**src/rtl/ssd_share_arbiter.sv**
```systemverilog
// Round-robin owner of the 4-digit seven segment display: one of four requesters shows its
// 16-bit hex value for DWELL cycles, with leading-zero blanking on the per-digit enable mask.
module ssd_share_arbiter #(
  parameter int DWELL    = 100_000_000,
  parameter int DW_W     = 27,
  parameter bit BLANK_LZ = 1'b1
) (
  input  logic        clk,
  input  logic        rst,
  input  logic [3:0]  req,
  input  logic [15:0] val0,
  input  logic [15:0] val1,
  input  logic [15:0] val2,
  input  logic [15:0] val3,
  input  logic        hold,
  output logic [3:0]  grant,
  output logic [1:0]  owner,
  output logic        busy,
  output logic [3:0]  digit0,
  output logic [3:0]  digit1,
  output logic [3:0]  digit2,
  output logic [3:0]  digit3,
  output logic [3:0]  mode
);

  typedef enum logic {S_IDLE, S_SHOW} state_t;

  localparam logic [DW_W-1:0] CNT_LAST = DW_W'(DWELL - 1);

  state_t          state_q, state_d;
  logic [1:0]      owner_q, owner_d;
  logic [1:0]      ptr_q, ptr_d;
  logic [3:0]      grant_q, grant_d;
  logic            busy_q, busy_d;
  logic [DW_W-1:0] cnt_q, cnt_d;
  logic [15:0]     disp_q, disp_d;
  logic [3:0]      mode_q, mode_d;

  logic [15:0] val_a [4];
  logic [2:0]  pick;
  logic        load;

  // Search order is last+1, last+2, last+3, last; bit 2 flags that a requester was found.
  function automatic logic [2:0] rr_pick(input logic [3:0] r, input logic [1:0] last);
    logic [2:0] res;
    logic [1:0] idx;
    res = 3'b000;
    for (int k = 4; k >= 1; k--) begin
      idx = last + 2'(k);
      if (r[idx]) res = {1'b1, idx};
    end
    return res;
  endfunction

  function automatic logic [3:0] lz_mask(input logic [15:0] v);
    logic [3:0] m;
    m[0] = 1'b1;
    m[1] = |v[15:4];
    m[2] = |v[15:8];
    m[3] = |v[15:12];
    return BLANK_LZ ? m : 4'b1111;
  endfunction

  assign val_a[0] = val0;
  assign val_a[1] = val1;
  assign val_a[2] = val2;
  assign val_a[3] = val3;
  assign pick     = rr_pick(req, ptr_q);

  always_comb begin
    // NOTE: every _d starts from its _q so that no path through the case leaves a variable
    // unassigned; skipping a default here is what turns combinational logic into a latch.
    state_d = state_q;
    owner_d = owner_q;
    ptr_d   = ptr_q;
    grant_d = grant_q;
    busy_d  = busy_q;
    cnt_d   = cnt_q;
    disp_d  = disp_q;
    mode_d  = mode_q;
    load    = 1'b0;

    unique case (state_q)
      S_IDLE: begin
        if (pick[2]) begin
          state_d = S_SHOW;
          owner_d = pick[1:0];
          cnt_d   = '0;
          load    = 1'b1;
        end
      end
      S_SHOW: begin
        load = 1'b1;
        if (!req[owner_q]) begin
          // Owner release wins over dwell expiry and ignores hold.
          cnt_d = '0;
          if (pick[2]) begin
            owner_d = pick[1:0];
          end else begin
            state_d = S_IDLE;
            load    = 1'b0;
          end
        end else if (!hold) begin
          if (cnt_q == CNT_LAST) begin
            cnt_d   = '0;
            owner_d = pick[1:0];
          end else begin
            cnt_d = cnt_q + DW_W'(1);
          end
        end
      end
      default: state_d = S_IDLE;
    endcase

    if (load) begin
      ptr_d   = owner_d;
      grant_d = 4'(1) << owner_d;
      busy_d  = 1'b1;
      disp_d  = val_a[owner_d];
      mode_d  = lz_mask(val_a[owner_d]);
    end else if (state_d == S_IDLE) begin
      grant_d = 4'b0000;
      busy_d  = 1'b0;
      mode_d  = 4'b0000;
    end
  end

  always_ff @(posedge clk or negedge rst) begin
    if (!rst) begin
      state_q <= S_IDLE;
      owner_q <= 2'd0;
      ptr_q   <= 2'd3;
      grant_q <= 4'b0000;
      busy_q  <= 1'b0;
      cnt_q   <= '0;
      disp_q  <= 16'h0000;
      mode_q  <= 4'b0000;
    end else begin
      // NOTE: state is updated with non-blocking assignments so every flop samples the
      // values from before this edge, independent of statement order.
      state_q <= state_d;
      owner_q <= owner_d;
      ptr_q   <= ptr_d;
      grant_q <= grant_d;
      busy_q  <= busy_d;
      cnt_q   <= cnt_d;
      disp_q  <= disp_d;
      mode_q  <= mode_d;
    end
  end

  assign grant  = grant_q;
  assign owner  = owner_q;
  assign busy   = busy_q;
  assign digit0 = disp_q[3:0];
  assign digit1 = disp_q[7:4];
  assign digit2 = disp_q[11:8];
  assign digit3 = disp_q[15:12];
  assign mode   = mode_q;

endmodule

```
**config.mk**
```make
export PLATFORM = asap7
export DESIGN_NAME = ssd_share_arbiter
export DESIGN_NICKNAME = d
export VERILOG_FILES = /design/src/rtl/ssd_share_arbiter.sv
export SDC_FILE = /design/constraint.sdc
export NUM_CORES = 1
export LEC_CHECK = 0
export BUFFER_PORTS_ARGS = -buffer_cell BUFx2_ASAP7_75t_R
export CAP_MARGIN = 20
export CORE_UTILIZATION = 35
export CORNER = BC
export DETAILED_ROUTE_END_ITERATION = 12
export PLACE_DENSITY = 0.67
export SYNTH_ARGS = -nofsm -noshare
export SYNTH_HDL_FRONTEND = slang
export SYNTH_SLANG_ARGS = --single-unit
```
**constraint.sdc**
```tcl
# times in ps, capacitances in fF
create_clock -name clk -period 310 [get_ports clk]
set_clock_uncertainty 5 [all_clocks]
set_input_delay 31 -clock clk [delete_from_list [all_inputs] [get_ports clk]]
set_output_delay 31 -clock clk [all_outputs]
set_load 2 [all_outputs]
```
Word-level counts from Yosys, hierarchy flattened --
Cells that the tools add are included.
Storage, ports and cells: register bits after elaboration 57
Operators by class: $add $sub $neg 4, order comparisons 6, eq/ne operators 3, shift-type cells 1, muxes and demuxes 33, bitwise logic cells 2, reduce and logical (&&, ||, !) cells 4
Operators by type and width (number):
- $mux W27 | 4
- $pmux W27 S2 | 1
- $bmux W16 S2 | 1
- $mux W16 | 2
- $add A27 B1 Y27 const B | 1
- $eq A27 B27 Y1 const B | 1
- $lt A2 B3 Y1 const B | 5
- $mux W3 | 4
- $reduce_or A12 Y1 | 1
- $bmux W1 S2 | 5
- $mux W1 | 8
- $mux W2 | 4
- $mux W4 | 2
- $reduce_or A8 Y1 | 1
- $add A2 B2 Y2 const B | 2
- $pmux W2 S2 | 1
- $reduce_or A4 Y1 | 1
- $shl A1 B2 Y4 const A | 1
- $ge A3 B3 Y1 const B | 1
- $ne A3 B3 Y1 const B | 1
- $not A2 Y3 | 1
- $add A2 B1 Y2 const B | 1
- $ne A2 B2 Y1 const B | 1
- $pmux W1 S2 | 1
- other kinds (2) | 2

Longest topological paths before layout --
Gate-level depths: netlist of the first run.
depth after elaboration 16, gate-level depth with buffers 12, gate-level depth less buffers 10

Worst setup path after synthesis of the first run --
OpenSTA, ideal clock, no wires.
path type flip-flop to flip-flop, start point register cnt_q[0], end point register mode_q[1] (netlist: mode[1]), setup time 6.1 ps, arrival time 315.1 ps, required time 298.9 ps, setup slack -16.2 ps, stages on the path, launching flop included 12, clock period less this slack 326.2 ps, path through DFFASRHQNx1 -> OR4x1 -> OR2x2 -> OR5x1 -> OR5x2 -> NAND3x2 -> INVx3 -> BUFx6f -> AND2x2 -> OA22x2 -> OR4x1 -> OA33x2
Between the ends: cells in the longest elaborated chain, start to end 11
RTL lines:
- from (decl) | line 35 | logic [DW_W-1:0] cnt_q, cnt_d;
- from (signal assigned) | line 146 | cnt_q <= cnt_d;
- $eq A27 B27 Y1 | line 104 | if (cnt_q == CNT_LAST) begin
- $mux W2 | line 104
- $mux W2 | line 103 | end else if (!hold) begin
- $mux W2 | line 94 | if (!req[owner_q]) begin
- $pmux W2 S2 | line 83 | unique case (state_q)
- $not A2 Y3 (implied by the code) | line 120 | mode_d = lz_mask(val_a[owner_d]);
- $bmux W16 S2 | line 120
- $mux W16 (implied by the code) (2 in series) | line 120
- $reduce_or A12 Y1 | line 58 | m[1] = |v[15:4];
- $mux W4 | line 115 | if (load) begin
- net mode_d[1] | line 37 | logic [3:0] mode_q, mode_d;
- to (signal assigned) | line 148 | mode_q <= mode_d;
- to (decl) | line 37
The timed path passes the listed nets, and every way through them passes these cells. The select of a mux whose other input is x is not followed. A chain may end at the register's enable or synchronous reset.

Worst setup path after layout of the first run --
start point register cnt_q[2], end point register mode_q[1] (netlist: mode[1])
The elaborated chain is that of the path after synthesis.

==> key figures, run 1 <==
Synthesis
  – Adder-cell share of the synthesized area: 0
  – Count leader, synth: DFFASRHQNx1
  – Register bit total from synthesis: 55
  – Warnings from Yosys: 1
  – Compound-Gate Fraction of Synth Area: 0.204
  – Post-synthesis simple-gate area fraction: 0.297
  – Synth area leaders: DFFASRHQNx1 (40%), AND2x2 (8.1%), AO21x1 (8.1%)
  – Cells after synthesis: 394
  – Yosys top cell area share: 0.401
  – Main combinational cell family by area after synthesis: simple AND/OR/NAND/NOR gates
  – XOR/XNOR Fraction of Synth Area: 0.0219
  – Most frequent cells after synthesis: DFFASRHQNx1 (55), INVx1 (49), AND2x2 (48), AO21x1 (48), AND3x1 (29)
  – Syn Std Cell Area: 52.0 sq um
  – Register area share after synthesis: 0.401
  – Primary FF master, synth: DFFASRHQNx1
  – Post-synthesis async set-or-reset flop share: 1.00
  – Average cell area after synthesis: 0.132 sq um
  – Number of library cell types mapped by synthesis: 36
  – Synth area leader: DFFASRHQNx1

Pwr
  – Total power: 1.60 mW
  – Power density cells: 23800 nW/um^2
  – Cell leakage power: 36.4 nW
  – Maximum VDD drop: 0.00550 V

Finish
  – Final #Nets: 642
  – Area delta synth->final: 29.3%
  – Final cell count without fillers: 660
  – Antenna fix cells: 0
  – Fraction of layout cells with a size suffix above 1: 0.416

Floorplan
  – Die Ht: 14.2 um
  – Core footprint: 144 sq um
  – Initial Utilization: 0.360
  – Row count: 44
  – I/O Pins: 98
  – Die X: 14.2 um
  – Full die area: 201 sq um

CTS
  – CTS root buf: BUFx4
  – CTS Buffer Depth: 2
  – CTS tree: done
  – H-tree Lvls: 2
  – Clock transition at the registers of the reported paths: 23 ps
  – Clock Latency Late Sink: 46 ps
  – CTS buffer count: 5
  – CTS sink count: 55

Place
  – Placed Cells: 650
  – Post-DP HPWL: 979 um
  – Placer Congestion: 0.568
  – PortBufs: 97

Worst setup path
  – Critical path class: reg -> reg
  – Kind of end point of the critical path: flop
  – Beginning of the worst register-to-register path: cnt_q[2]
  – RR Endpoint: mode[1]
  – Worst Path Arrival: 346 ps
  – CP Launch Type: flop
  – R2r worst-path depth: 10
  – CP max stage cell: DFFASRHQNx1
  – Worst path most repeated cell: OR4x1
  – Worst path required time: 347 ps
  – Critical Path Max Stage Delay: 46 ps
  – Worst reg2reg setup slack: 1 ps
  – Crit-path max FO: 12
  – CP cell instances: OR4x1 -> OR2x2 -> OR5x1 -> OR5x2 -> BUFx6f -> AND4x1 -> AO21x1 -> OA22x2 -> OR4x1 -> OA33x2

Job
  – Max-Cap Viols: 0

Global routing
  – Vias in the first global route: 4181
  – Largest net degree at the start of global routing: 36
  – First-pass GRT wire length: 2000 um
  – Total track usage: 0.0774
  – Congestion Overflow GR: 0

Timing
  – Final Cycle Share: 0.997
  – Slew of the pin with the lowest slew margin: 126 ps
  – Max-slew headroom: 0.606
  – Slew Limit Fails: 0
  – Hold Fails Final Rpt: 0
  – Hold WS: 7.45 ps
  – Fmax: 3.24 GHz
  – Setup violators final: 0
  – RSZ-0062 raised after global routing: yes
  – Crit path time final: 309 ps

Routing
  – DRT Pass-1 Iters: 4
  – Remaining DRCs: 0
  – Vias per cell: 6.53
  – Routed len/inst: 1.90 um
  – DRT antenna net count: 0
  – WL final: 1260 um
  – Starting DRT DRC Count: 133
  – DR vias: 4311

Run status
  – Outcome: complete, no violations

Min path
  – Worst Hold Class: in -> async
==> stage by stage <==
| stage | setup slack (ps) | cell area [sq um] | utilization | setup TNS, ps |
|---|---|---|---|---|
| CTS | 0.480 | 67.2 | 0.465 | 0 |
| global route | -7.08 | 67.3 | 0.466 | -7.08 |
| global placement | 7.78 | 65.9 | 0.456 | 0 |
| finish | 1.01 | 67.3 | 0.466 | 0 |
| detailed placement | 2.23 | 65.9 | 0.456 | 0 |
| floorplan | -8.51 | 54.4 | - | -15.2 |
==> sequential cells by signal (all words and copies together) (netlist names) <==
name	flops
mode	4
disp_q	16
grant	4
ptr_q	2
owner	2
cnt_q	27
==> power breakdown <==
| group | switching [mW] | total [mW] | internal [mW] |
|---|---|---|---|
| registers | 0.0367 | 0.355 | 0.318 |
| logic | 0.527 | 1.06 | 0.530 |
| clock network | 0.0874 | 0.192 | 0.104 |
| total | 0.651 | 1.60 | 0.953 |
==> critical path: cells and delay by family, from the launching register on <==
kind | cells | cell delay [ps]
AO/OA/AOI/OAI | 3 | 62
flip-flops | 1 | 46
AND/OR/NAND/NOR | 6 | 170
buffers and inverters | 1 | 20
==> cells by family after synthesis <==
logic type	after synthesis
AOI/OAI and AO/OA	92
xor gates and xnor gates	7
buffers and inverters	71
DFF	55
other	1
and+or+nand+nor	168
==> final cells by class <==
type	instances	area, sq um
clock buffer	8	1.21
fill	774	77.1
inverter	50	2.23
multi-input combinational	267	27.2
sequential	55	20.8
tap	88	2.57
tie	55	2.41
timing repair buffer	137	10.8
==> repair_timing <==
item,in CTS,in global routing
pin swaps,1,3
setup buffers,0,1
endpoints found under the setup margin,1,2
resized for setup,0,1
hold buffers,1,0
endpoints found under the hold margin,3,0
==> per-layer routing <==
| layer | routed length [um] | vias up | track usage | part of all wire |
|---|---|---|---|---|
| M7 | 0 | - | 0 | 0 |
| M6 | 0 | 0 | 0 | 0 |
| M5 | 54 | 0 | 0.0226 | 0.043 |
| M4 | 143 | 62 | 0.0233 | 0.11 |
| M3 | 608 | 275 | 0.155 | 0.48 |
| M2 | 448 | 2315 | 0.177 | 0.36 |
| M1 | - | 1659 | - | - |
==> worst max path at each step <==
| stage | cells past startpoint | from | end | slack (ps) |
|---|---|---|---|---|
| 6_report | 10 | cnt_q[2] | mode[1] | 1 |
| 3_3_place_gp | 10 | cnt_q[1] | mode[1] | 8 |
| 2_1_floorplan | 11 | cnt_q[0] | mode[1] | -9 |
| 4_1_cts | 10 | cnt_q[3] | mode[1] | 0.5 |
| 5_1_grt | 10 | cnt_q[2] | mode[1] | -7 |
| 3_5_place_dp | 10 | cnt_q[3] | mode[1] | 2 |
==> layout by cell type (no fill, tap or decap), types with 5 or more instances in the layout <==
master and instances:
OAI21x1 6, INVx1 49, OR2x2 11, AOI211x1 5
AND3x1 29, AO211x2 5, AND2x2 48, OA22x2 8
NOR2x1 8, DFFASRHQNx1 55, AO21x1 48, BUFx4 5
AND4x1 16, OR4x1 10, OR3x1 25, BUFx2 98
TIEHIx1 55, OA211x2 7, BUFx3 35, NAND2x1 15
Note: power is estimated with default switching activity, not from simulation.
==> run 2: changes to the inputs <==
CORE_ASPECT_RATIO = 1.75   (was unset)
HOLD_SLACK_MARGIN = 10.0   (was unset)
==> key figures, run 2 (synthesis gave the netlist of run 1 again) <==
Floorplan
  – Full die area: 203 sq um (+0.96%)
  – Core footprint: 146 sq um (+1.3%)
  – I/O Pins: 98 (unchanged)
  – Row count: 59 (+34%)
  – Die Ht: 18.1 um (+28%)
  – Initial Utilization: 0.356 (-0.00467)
  – Die X: 11.2 um (-21%)

Worst setup path
  – Worst path required time: 345 ps (about the same)
  – Critical Path Max Stage Delay: 46 ps (about the same)
  – Beginning of the worst register-to-register path: cnt_q[1]
  – CP max stage cell: DFFASRHQNx1
  – Crit-path max FO: 12 (unchanged)
  – Worst Path Arrival: 346 ps (about the same)
  – Worst reg2reg setup slack: -0.3 ps (about the same)
  – Worst path most repeated cell: OR4x1
  – Kind of end point of the critical path: flop
  – RR Endpoint: mode[1]
  – CP Launch Type: flop
  – R2r worst-path depth: 10 (unchanged)
  – Critical path class: reg -> reg
  – CP cell instances: OR4x1 -> OR2x2 -> OR5x1 -> OR5x2 -> BUFx6f -> AND4x1 -> AO21x1 -> OA22x2 -> OR4x1 -> OA33x2

Finish
  – Most common cell after layout, fill and taps aside: BUFx2
  – Storage element area: 20.8 sq um (unchanged)
  – Largest registers: cnt_q: 27 flops, disp_q: 16 flops
  – Fillers: 770 (-0.52%)
  – Final cell count without fillers: 688 (+4.2%)
  – Final #Nets: 640 (-0.31%)
  – Antenna fix cells: 0 (unchanged)
  – Fraction of layout cells with a size suffix above 1: 0.414 (-0.00205)
  – Max reg flops: 27 (unchanged)
  – Most frequent cells in the layout: BUFx2 (102), DFFASRHQNx1 (55), TIEHIx1 (55)
  – Most flop-heavy register: cnt_q
  – Area of the multi-input gates: 27.2 sq um (unchanged)
  – Area delta synth->final: 29.6%

CTS
  – Clock transition at the registers of the reported paths: 23 ps (about the same)
  – CTS root buf: BUFx4
  – CTS Buffer Depth: 2 (unchanged)
  – CTS tree: done
  – CTS buffer count: 5 (unchanged)
  – CTS sink count: 55 (unchanged)
  – Clock Latency Late Sink: 45 ps (about the same)
  – H-tree Lvls: 2 (unchanged)

Timing
  – Final WS setup: -0.262 ps (-1.28 ps)
  – Slew of the pin with the lowest slew margin: 139 ps (+13.4 ps)
  – Crit path time final: 310 ps (+1.28 ps)
  – Hold Fails Final Rpt: 0 (unchanged)
  – Final Cycle Share: 1.00 (+0.00411)
  – Slew Limit Fails: 0 (unchanged)
  – Setup TNS: -0.262 ps (-0.262 ps)
  – Max-slew headroom: 0.564 (-0.0419)
  – Setup violators final: 1 (+1)
  – Hold WS: 8.57 ps (+1.13 ps)
  – Fmax: 3.22 GHz (-0.41%)
  – RSZ-0062 raised after global routing: yes

Routing
  – Routed len/inst: 1.83 um (-3.6%)
  – DRT antenna net count: 0 (unchanged)
  – Starting DRT DRC Count: 70 (-47%)
  – DR vias: 4234 (-1.8%)
  – DRT Pass-1 Iters: 2 (-2)
  – Vias per cell: 6.15 (-5.8%)
  – Remaining DRCs: 0 (unchanged)
  – WL final: 1260 um (+0.48%)

Place
  – Post-DP HPWL: 1030 um (+4.9%)
  – Placer Congestion: 0.541 (-4.7%)
  – Worst slack, placed: 2.65 ps (+0.417 ps)
  – Placed Cells: 676 (+4.0%)
  – PortBufs: 97 (unchanged)

Pwr
  – Power density cells: 22800 nW/um^2 (-4.3%)
  – Total power: 1.54 mW (-4.0%)
  – Maximum VDD drop: 0.00631 V (+15%)
  – Cell leakage power: 35.4 nW (-2.8%)

Job
  – Max-Cap Viols: 0 (unchanged)

Global routing
  – Vias in the first global route: 4180 (-0.024%)
  – Total track usage: 0.0760 (-0.00141)
  – First-pass GRT wire length: 1990 um (-0.40%)
  – Largest net degree at the start of global routing: 39 (+8.3%)
  – Congestion Overflow GR: 0 (unchanged)

Run status
  – Failing checks: setup timing
  – Outcome: finished with violations

Min path
  – Worst Hold Class: in -> async
==> run 2: changes by cell type in the layout (fill, tap and decap cells not counted), sizes merged <==
cell / before / now
INV: 50 / 52
BUF: 145 / 141
==> run 2: final cells by class <==
| class | instances | share of cell area |
|---|---|---|
| sequential | 55 | 0.309 |
| clock inverter | 2 | 0.00216 |
| timing repair buffer | 135 | 0.157 |
| clock buffer | 6 | 0.00865 |
| tie | 55 | 0.0357 |
| multi-input combinational | 267 | 0.404 |
| tap | 118 | 0.0510 |
| inverter | 50 | 0.0329 |
==> run 2: worst max path at each step <==
stage,startpoint,end,slack [ps],cells past startpoint
after floorplan,cnt_q[0],mode[1],-9,11
after global placement,cnt_q[3],mode[1],6,10
after detailed placement,cnt_q[1],mode[1],3,10
after CTS,cnt_q[1],mode[1],0.9,10
after global routing,cnt_q[1],mode[1],-9,10
final,cnt_q[1],mode[1],-0.3,10
==> run 2: repair_timing <==
item,in CTS,in global routing
pin swaps,2,0
gates resized for setup,0,0
endpoints found under the hold margin,37,0
setup endpoints to repair,1,1
setup buffers,0,0
hold buffers,4,0
==> run 2: metrics by stage <==
step                utilization  instance area (sq um)
finish                    0.461                   67.4
CTS                       0.461                   67.4
floorplan                     -                   54.4
global route              0.461                   67.4
detailed placement        0.454                   66.4
global placement          0.454                   66.4
==> run 2: critical path, delay by kind of cell (launching register included) <==
kind	cells	cell delay [ps]
flip-flops	1	45
AO/OA/AOI/OAI	3	61
buffers and inverters	1	20
AND/OR/NAND/NOR	6	172
==> run 2: layer usage <==
metal	GRT usage	wire, um	vias to the layer above	part of all wire
M7	0	0	-	0
M6	0	0	0	0
M5	0.0262	53	0	0.042
M4	0.0152	120	50	0.095
M3	0.177	700	256	0.56
M2	0.147	388	2273	0.31
M1	-	-	1655	-
==> run 2: report_power, final <==
group          switching [mW]  total, mW  internal [mW]
combinational           0.529       1.05          0.524
clock                  0.0848      0.132         0.0467
sequential             0.0362      0.355          0.319
==> run 3: changes to the inputs <==
ABC_AREA = 1   (was unset)
PLACE_DENSITY = 0.65   (was 0.67)
clock period = 360 ps   (was 310 ps; I/O delays follow)
==> key figures, run 3 <==
Routing
  – Wl on M2: 378 um (-2.6%)
  – DR vias: 4186 (-1.1%)
  – WL final: 1210 um (-4.4%)
  – M3 wire len: 677 um (-3.3%)
  – Highest metal used: M5
  – DRT Pass-1 Iters: 4 (+2)
  – Starting DRT DRC Count: 52 (-26%)
  – DRT antenna net count: 0 (unchanged)
  – Routed len/inst: 1.63 um (-11%)
  – DR WL M4: 92 um (-23%)
  – Vias per cell: 5.66 (-8.0%)
  – Remaining DRCs: 0 (unchanged)

Finish
  – Core Util, Final: 0.446 (-0.0154)
  – Antenna fix cells: 0 (unchanged)
  – Largest registers: cnt_q: 27 flops, disp_q: 16 flops
  – Most flop-heavy register: cnt_q
  – Most common cell after layout, fill and taps aside: BUFx2
  – Area delta synth->final: 24.9%
  – Max reg flops: 27 (unchanged)
  – Most frequent cells in the layout: BUFx2 (105), NAND2x1 (99), INVx1 (78)
  – Fillers: 847 (+10%)
  – Final #Nets: 687 (+7.3%)
  – Fraction of layout cells with a size suffix above 1: 0.261 (-0.153)

Min path
  – Hold Crit Depth: 4
  – Worst Hold Class: in -> reg

Floorplan
  – Core footprint: 157 sq um (+7.0%)
  – I/O Pins: 98 (unchanged)
  – Full die area: 216 sq um (+6.3%)
  – Row count: 61 (+3.4%)
  – Initial Utilization: 0.357 (+0.00102)
  – Die Ht: 18.7 um (+3.2%)
  – Die X: 11.5 um (+3.0%)

Synthesis
  – Synth area leaders: DFFASRHQNx1 (37%), NAND2x1 (16%), AOI21x1 (7.7%)
  – Register area share after synthesis: 0.373 (-0.0274)
  – Syn Std Cell Area: 55.8 sq um (+7.3%)
  – Number of library cell types mapped by synthesis: 33 (-8.3%)
  – Cells after synthesis: 460 (+17%)
  – Most frequent cells after synthesis: NAND2x1 (99), INVx1 (78), DFFASRHQNx1 (55)
  – Count leader, synth: NAND2x1
  – Primary FF master, synth: DFFASRHQNx1
  – Synth area leader: DFFASRHQNx1
  – Register bit total from synthesis: 55 (unchanged)
  – Warnings from Yosys: 1 (unchanged)
  – Yosys top cell area share: 0.373 (-0.0274)
  – Post-synthesis async set-or-reset flop share: 1.00 (unchanged)
  – Average cell area after synthesis: 0.121 sq um (-8.1%)

Worst setup path
  – CP max stage cell: DFFASRHQNx1
  – Worst path required time: 389 ps (+43 ps)
  – Kind of end point of the critical path: flop
  – CP Launch Type: flop
  – Top cell family by delay on the critical path: simple AND/OR/NAND/NOR gates
  – Worst path most repeated cell: NOR2x1
  – CP cell instances: BUFx6f -> INVx3 -> NAND2x1 -> AOI21x1 -> NOR2x1 -> AND2x2 -> NOR2x1 -> NOR2x1 -> AOI21x1 -> BUFx3 -> NOR2x1 -> AO32x1 -> AOI211x1 -> BUFx2
  – R2r worst-path depth: 14 (+4)
  – Critical Path Max Stage Delay: 59 ps (+13 ps)
  – Worst Path Arrival: 360 ps (+14 ps)
  – WP buf/inv: 4 (+3)
  – Crit-path max FO: 16 (+4)
  – Instance count on the critical path: 14 (+4)
  – Critical path class: reg -> reg

Pwr
  – Power density cells: 24400 nW/um^2 (+6.9%)
  – Maximum VDD drop: 0.00792 V (+26%)
  – Cell leakage power: 33.6 nW (-5.0%)

Timing
  – Final Cycle Share: 0.920 (-0.0812)
  – Hold Fails Final Rpt: 0 (unchanged)
  – Crit path time final: 331 ps (+20.8 ps)
  – Setup TNS: 0 ps (+0.262 ps)
  – Fmax: 3.02 GHz (-6.3%)
  – Slew of the pin with the lowest slew margin: 122 ps (-17.1 ps)
  – Slew Limit Fails: 0 (unchanged)
  – Max-slew headroom: 0.618 (+0.0534)
  – RSZ-0062 raised after global routing: no
  – Hold WS: 11.3 ps (+2.69 ps)
  – Setup violators final: 0 (-1)

Place
  – PortBufs: 97 (unchanged)
  – Post-DP HPWL: 1000 um (-2.4%)
  – Placer Congestion: 0.537 (-0.79%)

CTS
  – H-tree Lvls: 2 (unchanged)
  – Clock Latency Late Sink: 47 ps (+2 ps)
  – Post-CTS sizing: 0 (unchanged)
  – CTS tree: done
  – CTS sink count: 55 (unchanged)
  – CTS Buffer Depth: 2 (unchanged)
  – CTS root buf: BUFx4
  – Clock transition at the registers of the reported paths: 24 ps (about the same)
  – CTS buffer count: 5 (unchanged)

Global routing
  – Congestion Overflow GR: 0 (unchanged)
  – Largest net degree at the start of global routing: 35 (-10%)
  – Total track usage: 0.0684 (-0.00754)
  – First-pass GRT wire length: 1920 um (-3.6%)
  – Vias in the first global route: 4300 (+2.9%)

Run status
  – Outcome: complete, no violations

Job
  – Max-Cap Viols: 0 (unchanged)
## run 3: final timing paths
kind	startpoint	endpoint	slack, ps
min in group asynchronous	rst	cnt_q[26]	12
worst min-delay path	val3[1]	disp_q[1]	11
worst max register to register	ptr_q[0]	disp_q[0]	29
worst max-delay path	ptr_q[0]	disp_q[0]	29
worst min register to register	cnt_q[17]	cnt_q[17]	35
max in group asynchronous	rst	disp_q[3]	269
## run 3: cell families (layout without fill, tap and decap cells)
kind of cell	count (synthesis)	in the layout	synth area share
buf+inv	101	204	0.0964
simple gates	193	193	0.310
flops	55	55	0.373
xor+xnor	3	3	0.00888
compound gates	107	107	0.211
other cells	1	55	0.000783
## run 3: final cells by class
class                   instances  area (sq um)  area share
clock inverters                 2         0.423     0.00606
well taps                     122          3.56      0.0510
inverters                      81          3.63      0.0520
flip-flops and latches         55          20.8       0.299
multi-input cells             303          29.6       0.424
tie cells                      55          2.41      0.0345
clock buffers                   6         0.744      0.0107
repair buffers                115          8.59       0.123
## run 3: power breakdown
part	internal (mW)	switching [mW]	leakage [nW]
clock	0.0577	0.0824	0.784
combinational	0.476	0.768	26.8
sequential	0.279	0.0384	6.01
total	0.813	0.889	33.6
## run 3: per-layer routing
| metal | up-vias | global-route usage |
|---|---|---|
| M7 | - | 0 |
| M5 | 0 | 0.0195 |
| M4 | 45 | 0.0230 |
| M2 | 2245 | 0.122 |
| M6 | 0 | 0 |
| M3 | 196 | 0.165 |
| M1 | 1700 | - |
## run 3: per-stage QoR
step | setup slack [ps] | power [mW] | std cells | cell area (sq um)
3_5_place_dp | 21.7 | 1.56 | 721 | 67.8
2_1_floorplan | 51.3 | 1.41 | 514 | 58.2
3_3_place_gp | 26.6 | 1.55 | 721 | 67.8
6_report | 28.9 | 1.70 | 739 | 69.8
5_1_grt | 13.2 | 1.78 | 739 | 69.8
4_1_cts | 12.4 | 1.71 | 735 | 69.4
## run 3: worst register-to-register path, delay by kind of cell, from the launching register on
family | cells | stage delay, ps
AOI/OAI and AO/OA | 4 | 82
buffers and inverters | 4 | 79
DFF | 1 | 59
and+or+nand+nor | 6 | 95
## run 3: timing repair
| action | 4_1_cts | 5_1_grt |
|---|---|---|
| setup buffers | 0 | 2 |
| endpoints found under the setup margin | 0 | 1 |
| hold endpoints to repair | 35 | 2 |
| hold buffers | 6 | 2 |
